### src/rtl/fmlt_pipe_unit.sv
// Purpose : pipelined binary32 multiplier (MUL, NMUL, SQR, AMUL) with RNE rounding, FTZ and
//           IEEE exception flags; Index/Issue_No tags ride along with each result.
// Latency : 3 cycles fixed, issue at edge N gives O_Valid after edge N+3; 1 op per cycle.
// Backpr. : global I_Stall freezes every stage and the outputs; no internal backpressure.
// Ports   : clock/reset (sync, active-high); I_En/I_Stall control; I_Op, I_Data1/2 operands;
//           I_Index/I_Issue_No tags in; O_Valid, O_Data, O_Index, O_Issue_No, O_Flags
//           {NV,OF,UF,NX} out, all forced to 0 when O_Valid=0.
module fmlt_pipe_unit #(
  parameter int WIDTH_DATA     = 32,
  parameter int WIDTH_OP       = 2,
  parameter int WIDTH_INDEX    = 7,
  parameter int WIDTH_ISSUE_NO = 5
) (
  input  logic                      clock,
  input  logic                      reset,
  input  logic                      I_En,
  input  logic                      I_Stall,
  input  logic [WIDTH_OP-1:0]       I_Op,
  input  logic [WIDTH_DATA-1:0]     I_Data1,
  input  logic [WIDTH_DATA-1:0]     I_Data2,
  input  logic [WIDTH_INDEX-1:0]    I_Index,
  input  logic [WIDTH_ISSUE_NO-1:0] I_Issue_No,
  output logic                      O_Valid,
  output logic [WIDTH_DATA-1:0]     O_Data,
  output logic [WIDTH_INDEX-1:0]    O_Index,
  output logic [WIDTH_ISSUE_NO-1:0] O_Issue_No,
  output logic [3:0]                O_Flags
);

  localparam logic [WIDTH_OP-1:0] OP_NMUL = WIDTH_OP'(1);
  localparam logic [WIDTH_OP-1:0] OP_SQR  = WIDTH_OP'(2);
  localparam logic [WIDTH_OP-1:0] OP_AMUL = WIDTH_OP'(3);
  localparam logic [31:0]         QNAN    = 32'h7FC0_0000;

  // Result class resolved once in S1; only K_NORM uses the arithmetic path.
  typedef enum logic [1:0] {K_NORM = 2'd0, K_ZERO = 2'd1, K_INF = 2'd2, K_NAN = 2'd3} kind_t;

  // ---------------- S1: unpack / classify ----------------
  logic [31:0] w_b;
  logic [7:0]  w_ea, w_eb;
  logic        w_a_zero, w_b_zero, w_a_inf, w_b_inf, w_a_nan, w_b_nan, w_snan;
  logic        w_sign;
  kind_t       w_kind;
  logic        w_nv;

  assign w_b      = (I_Op == OP_SQR) ? I_Data1 : I_Data2;
  assign w_ea     = I_Data1[30:23];
  assign w_eb     = w_b[30:23];
  // exp==0 is zero regardless of mantissa: subnormal inputs are flushed.
  assign w_a_zero = (w_ea == 8'h00);
  assign w_b_zero = (w_eb == 8'h00);
  assign w_a_inf  = (w_ea == 8'hFF) && (I_Data1[22:0] == 23'd0);
  assign w_b_inf  = (w_eb == 8'hFF) && (w_b[22:0] == 23'd0);
  assign w_a_nan  = (w_ea == 8'hFF) && (I_Data1[22:0] != 23'd0);
  assign w_b_nan  = (w_eb == 8'hFF) && (w_b[22:0] != 23'd0);
  assign w_snan   = (w_a_nan && !I_Data1[22]) || (w_b_nan && !w_b[22]);

  // Sign mode folded in early; NaN results ignore the sign at pack time anyway.
  always_comb begin
    w_sign = I_Data1[31] ^ w_b[31];
    if (I_Op == OP_NMUL)      w_sign = ~w_sign;
    else if (I_Op == OP_AMUL) w_sign = 1'b0;
  end

  always_comb begin
    w_kind = K_NORM;
    w_nv   = 1'b0;
    if (w_a_nan || w_b_nan) begin
      w_kind = K_NAN;
      w_nv   = w_snan;
    end else if ((w_a_inf && w_b_zero) || (w_b_inf && w_a_zero)) begin
      w_kind = K_NAN;
      w_nv   = 1'b1;
    end else if (w_a_inf || w_b_inf) begin
      w_kind = K_INF;
    end else if (w_a_zero || w_b_zero) begin
      w_kind = K_ZERO;
    end
  end

  logic                      r_s1_vld, r_s1_sign, r_s1_nv;
  logic [WIDTH_INDEX-1:0]    r_s1_idx;
  logic [WIDTH_ISSUE_NO-1:0] r_s1_iss;
  kind_t                     r_s1_kind;
  logic [7:0]                r_s1_ea, r_s1_eb;
  logic [23:0]               r_s1_ma, r_s1_mb;

  // ---------------- S2: multiply, exponent sum ----------------
  logic [47:0]        w_s2_prod;
  logic signed [9:0]  w_s2_exp;

  assign w_s2_prod = {24'd0, r_s1_ma} * {24'd0, r_s1_mb};
  assign w_s2_exp  = $signed({2'b00, r_s1_ea}) + $signed({2'b00, r_s1_eb}) - 10'sd127;

  logic                      r_s2_vld, r_s2_sign, r_s2_nv;
  logic [WIDTH_INDEX-1:0]    r_s2_idx;
  logic [WIDTH_ISSUE_NO-1:0] r_s2_iss;
  kind_t                     r_s2_kind;
  logic [47:0]               r_s2_prod;
  logic signed [9:0]         r_s2_exp;

  // ---------------- S3: normalise, extract guard/sticky ----------------
  // Product of two [1,2) mantissas lies in [1,4): bit47 decides the 1-bit right shift.
  // The leading one is implied from here on, so only the 23 fraction bits are kept.
  logic              w_s3_hi;
  logic [22:0]       w_s3_frac;
  logic              w_s3_guard, w_s3_sticky;
  logic signed [9:0] w_s3_exp;

  assign w_s3_hi     = r_s2_prod[47];
  assign w_s3_frac   = w_s3_hi ? r_s2_prod[46:24] : r_s2_prod[45:23];
  assign w_s3_guard  = w_s3_hi ? r_s2_prod[23]    : r_s2_prod[22];
  assign w_s3_sticky = w_s3_hi ? |r_s2_prod[22:0] : |r_s2_prod[21:0];
  assign w_s3_exp    = r_s2_exp + (w_s3_hi ? 10'sd1 : 10'sd0);

  logic                      r_s3_vld, r_s3_sign, r_s3_nv;
  logic [WIDTH_INDEX-1:0]    r_s3_idx;
  logic [WIDTH_ISSUE_NO-1:0] r_s3_iss;
  kind_t                     r_s3_kind;
  logic [22:0]               r_s3_frac;
  logic                      r_s3_guard, r_s3_sticky;
  logic signed [9:0]         r_s3_exp;

  // ---------------- Output: round, range check, pack ----------------
  logic              w_rnd_inc, w_rnd_carry, w_inexact;
  logic [22:0]       w_rnd_frac;
  logic signed [9:0] w_rnd_exp;
  logic [31:0]       w_res_data;
  logic [3:0]        w_res_flags;

  assign w_rnd_inc   = r_s3_guard & (r_s3_sticky | r_s3_frac[0]);
  // An all-ones fraction that rounds up wraps to 0 and bumps the exponent (1.11..1 -> 10.0).
  assign w_rnd_carry = w_rnd_inc & (&r_s3_frac);
  assign w_rnd_frac  = r_s3_frac + {22'd0, w_rnd_inc};
  assign w_rnd_exp   = r_s3_exp + (w_rnd_carry ? 10'sd1 : 10'sd0);
  assign w_inexact   = r_s3_guard | r_s3_sticky;

  always_comb begin
    w_res_data  = 32'd0;
    w_res_flags = 4'd0;
    case (r_s3_kind)
      K_NAN: begin
        w_res_data  = QNAN;
        w_res_flags = {r_s3_nv, 3'b000};
      end
      K_INF:  w_res_data = {r_s3_sign, 8'hFF, 23'd0};
      K_ZERO: w_res_data = {r_s3_sign, 31'd0};
      default: begin
        if (w_rnd_exp >= 10'sd255) begin
          w_res_data  = {r_s3_sign, 8'hFF, 23'd0};
          w_res_flags = 4'b0101;
        end else if (w_rnd_exp <= 10'sd0) begin
          // No subnormal outputs: anything below the normal range flushes to signed zero.
          w_res_data  = {r_s3_sign, 31'd0};
          w_res_flags = 4'b0011;
        end else begin
          w_res_data  = {r_s3_sign, w_rnd_exp[7:0], w_rnd_frac};
          w_res_flags = {3'b000, w_inexact};
        end
      end
    endcase
  end

  // ---------------- Pipeline registers ----------------
  // Reset wins over stall; stall freezes everything including outputs.
  // Tags are zeroed in bubbles so downstream never sees stale tags.
  always_ff @(posedge clock) begin
    if (reset) begin
      r_s1_vld <= 1'b0; r_s1_sign <= 1'b0; r_s1_nv <= 1'b0; r_s1_kind <= K_NORM;
      r_s1_idx <= '0;   r_s1_iss  <= '0;   r_s1_ea <= '0;   r_s1_eb   <= '0;
      r_s1_ma  <= '0;   r_s1_mb   <= '0;
      r_s2_vld <= 1'b0; r_s2_sign <= 1'b0; r_s2_nv <= 1'b0; r_s2_kind <= K_NORM;
      r_s2_idx <= '0;   r_s2_iss  <= '0;   r_s2_prod <= '0; r_s2_exp  <= '0;
      r_s3_vld <= 1'b0; r_s3_sign <= 1'b0; r_s3_nv <= 1'b0; r_s3_kind <= K_NORM;
      r_s3_idx <= '0;   r_s3_iss  <= '0;   r_s3_frac <= '0; r_s3_exp  <= '0;
      r_s3_guard <= 1'b0; r_s3_sticky <= 1'b0;
      O_Valid  <= 1'b0; O_Data <= '0; O_Index <= '0; O_Issue_No <= '0; O_Flags <= '0;
    end else if (!I_Stall) begin
      r_s1_vld  <= I_En;
      r_s1_idx  <= I_En ? I_Index : '0;
      r_s1_iss  <= I_En ? I_Issue_No : '0;
      r_s1_sign <= w_sign;
      r_s1_nv   <= w_nv;
      r_s1_kind <= w_kind;
      r_s1_ea   <= w_ea;
      r_s1_eb   <= w_eb;
      r_s1_ma   <= {1'b1, I_Data1[22:0]};
      r_s1_mb   <= {1'b1, w_b[22:0]};

      r_s2_vld  <= r_s1_vld;
      r_s2_idx  <= r_s1_idx;
      r_s2_iss  <= r_s1_iss;
      r_s2_sign <= r_s1_sign;
      r_s2_nv   <= r_s1_nv;
      r_s2_kind <= r_s1_kind;
      r_s2_prod <= w_s2_prod;
      r_s2_exp  <= w_s2_exp;

      r_s3_vld    <= r_s2_vld;
      r_s3_idx    <= r_s2_idx;
      r_s3_iss    <= r_s2_iss;
      r_s3_sign   <= r_s2_sign;
      r_s3_nv     <= r_s2_nv;
      r_s3_kind   <= r_s2_kind;
      r_s3_frac   <= w_s3_frac;
      r_s3_guard  <= w_s3_guard;
      r_s3_sticky <= w_s3_sticky;
      r_s3_exp    <= w_s3_exp;

      O_Valid    <= r_s3_vld;
      O_Data     <= r_s3_vld ? w_res_data : '0;
      O_Flags    <= r_s3_vld ? w_res_flags : '0;
      O_Index    <= r_s3_idx;
      O_Issue_No <= r_s3_iss;
    end
  end

endmodule

### config.mk
export PLATFORM = ihp-sg13g2
export DESIGN_NAME = fmlt_pipe_unit
export DESIGN_NICKNAME = d
export VERILOG_FILES = /design/src/rtl/fmlt_pipe_unit.sv
export SDC_FILE = /design/constraint.sdc
export NUM_CORES = 2
export LEC_CHECK = 0
export BUFFER_PORTS_ARGS = -buffer_cell sg13g2_buf_2
export CAP_MARGIN = 20
export CORE_UTILIZATION = 56
export CTS_CLUSTER_SIZE = 4
export DETAILED_ROUTE_END_ITERATION = 8
export HOLD_SLACK_MARGIN = 0.15
export PLACE_DENSITY = 0.73
export SYNTH_ARGS = -nofsm -noshare
export SYNTH_HDL_FRONTEND = slang
export SYNTH_SLANG_ARGS = --single-unit
### constraint.sdc
create_clock -name clock -period 12.65 [get_ports clock]
set_clock_uncertainty 0.15 [all_clocks]
set_input_delay 3.1625 -clock clock [delete_from_list [all_inputs] [get_ports clock]]
set_output_delay 3.1625 -clock clock [all_outputs]
set_load 0.005 [all_outputs]
==> flow_summary.toml <==
[run_status]
outcome = "finished, violations left"
violations = "fanout limit"

[finish]
nNetsFinal = 6525
fillers = 7272
insertedDiodeCount = 0
areaGrowthSynthToFinish_pct = 3.56
drive_gt1_share_pct = 3.94

[clock_network]
htree_levels = 4
cts_made_buffers = 81
clkLatencyLatePin_ns = 0.31
clock-sinks = 256
cts_buffer_depth = 3
tritoncts = "done"
clkTransAtPathRegs_ns = 0.02
cts_setup_buffers = 0
cts-root-buf = "buf_16"
cts_resized = 0

[synth]
synth_xor_area_share_pct = 21.4
synth_mux_area_share_pct = 1.42
avgSynthCellArea_um2 = 11.8
synthFlopType = "dfrbpq_1"
synth_cells = 6153
synth.area.top_cells = "dfrbpq_1 17%, xnor2_1 16%, nand2_1 12%"
synth_warnings = 1
synthTopCellsByCount = "1188 x nand2_1, 811 x xnor2_1, 526 x a21oi_1, 500 x o21ai_1, 474 x nor2_1"
synth_seq_area_share_pct = 17.3
synth_compound_area_share_pct = 18.9
synth_comb_area_leader = "simple AND/OR/NAND/NOR gates"
ys_seq_elements = 256
syn-cell-area_um2 = 72600
synthSimpleGateAreaFrac_pct = 29.9
ys_types = 38
yosysTopAreaCell = "dfrbpq_1"
synth.most_common_cell = "nand2_1"
netlist.area_leader.share_pct = 17.3

[sta]
rsz0062_at_grt = "false"
timing.final.crit_share_pct = 47.5
finalCriticalPeriod_ns = 6.01
hold_violations = 0
worstMarginPinSlew_ns = 0.826
relSlewSlack_pct = 67.0
max_freq_mhz = 166
final_max_slew_viol_count = 0
tns_ns = 0
finalSetupViolCount = 0
whs_ns = 0.149
drv_fanout = 1

[worst_hold_path]
hold_class = "register to register"
hold_path_depth = 2

[detailed_routing]
routed_via_density = 6.21
wl_metal4_um = 6710
ant_nets = 0
via_count = 39996
metal3WireLength_um = 72100
drc = 0
drt-metal2-wl_um = 76200
routedWlPerCell_um = 24.1
drt_first_pass_iters = 7
wirelength_um = 155000
drt-initial-drc-count = 2372

[power_and_ir_drop]
leakagePower_nw = 3610
ir_drop_v = 0.00137
power-per-cell-area_nw_per_um2 = 42.0

[placed_design]
gp_congestion = 0.490
io_buffers = 130
dpl.hpwl_um = 129000

[grt]
antenna_found_initial = 0
overflow = 0
track_usage_pct = 12.5
grt_max_degree = 17
grt_pass1_vias = 38315
grt_pass1_wl_um = 243000

[critical_path]
start_kind = "register"
r2r_cells = 32
critPathMostFrequentCell = "xnor2_1"
end_kind = "register"
required_ns = 12.68
cpMaxStageDelayCell = "a221oi_1"
max_stage_delay_ns = 0.58
reg2reg_slack_ns = 6.64
crit_path_max_fanout = 8
crit_type = "register to register"
crit_arrival_ns = 6.04

[floorplanning]
start_util_pct = 56.9
num_io_pins = 131
die_y_um = 395
num_rows = 94
n_tap_cell = 0
die-width_um = 395
dieArea_um2 = 156000
core-area_um2 = 128000

[job]
maxCapViolations = 0
[layout make-up]
class	instances	area, um^2	share of cell area [%]
Tie cell	256	1860	2.47
Timing Repair Buffer	558	4370	5.80
Sequential cell	256	12500	16.7
Clock buffer	81	3670	4.88
Inverter	136	740	0.984
Multi-Input combinational cell	5154	52100	69.2
[power by group]
part / internal (mW) / switching, mW
registers: 1.15 / 0.0293
clock network: 0.926 / 0.334
logic: 0.261 / 0.457
total: 2.34 / 0.820
[cells in the final DEF, fill, tap and decap left out, types with 81 or more instances in the layout]
master / instances
buf_1: 419
a22oi_1: 170
inv_1: 136
nand4_1: 138
tiehi: 256
nand3_1: 92
xor2_1: 261
and2_1: 171
or2_1: 154
o21ai_1: 500
xnor2_1: 811
a21oi_1: 526
dfrbpq_1: 256
nand2_1: 1188
nand2b_1: 101
a21o_1: 125
buf_2: 130
buf_16: 81
nor2_1: 474
[what timing repair did]
action | in CTS | in global routing
hold buffers | 9 | 0
endpoints found under the setup margin | 0 | 0
hold endpoints to repair | 6 | 0
[registers in the layout (all words and copies together), names as in the netlist, 4 cells and up]
signal	cells
r_s2_prod	48
O_Flags	4
r_s3_iss	5
r_s2_iss	5
r_s3_frac	23
r_s1_mb	23
r_s1_idx	7
r_s1_ea	8
r_s2_exp	10
r_s2_idx	7
r_s1_iss	5
O_Data	32
O_Issue_No	5
O_Index	7
r_s1_eb	8
r_s3_exp	10
r_s3_idx	7
r_s1_ma	24
[logic make-up after synthesis]
group	after synthesis
xor+xnor	1072
buf+inv	742
simple gates	2634
flops	256
other cells	1
mux	57
compound gates	1391
[final timing paths]
kind | start | endpoint
worst min register to register | r_s3_idx[3] | r_s3_idx[3]
worst min-delay path | r_s3_idx[3] | r_s3_idx[3]
worst max-delay path | r_s1_ma[3] | r_s2_prod[46]
worst max register to register | r_s1_ma[3] | r_s2_prod[46]
[worst max-delay path: cells and delay by family (launching register included)]
family / cells / cell delay (ns)
AOI/OAI and AO/OA: 12 / 2.06
xor gates and xnor gates: 9 / 1.53
and+or+nand+nor: 6 / 0.96
buffers and inverters: 5 / 0.95
DFF: 1 / 0.22
[routing by layer]
layer   up-vias  part of all wire [%]  GRT usage, %
Metal5        -                 0.041             0
Metal4       19                   4.3         0.158
Metal3     1120                    46          21.4
Metal2    18079                    49          29.1
Metal1    20778                     -             -
[through the flow]
step | setup slack, ns | area, um^2 | power (mW) | cells | utilization [%]
finish | 6.64 | 75200 | 3.16 | 6441 | 58.9
global route | 6.12 | 75200 | 3.27 | 6441 | 58.9
global placement | 6.93 | 71400 | 1.87 | 6351 | 55.9
detailed placement | 6.72 | 71400 | 1.89 | 6351 | 55.9
floorplan | 8.23 | 74500 | 1.78 | 6408 | -
CTS | 6.73 | 75200 | 3.15 | 6441 | 58.9
Power figures use the tool's default switching activity.
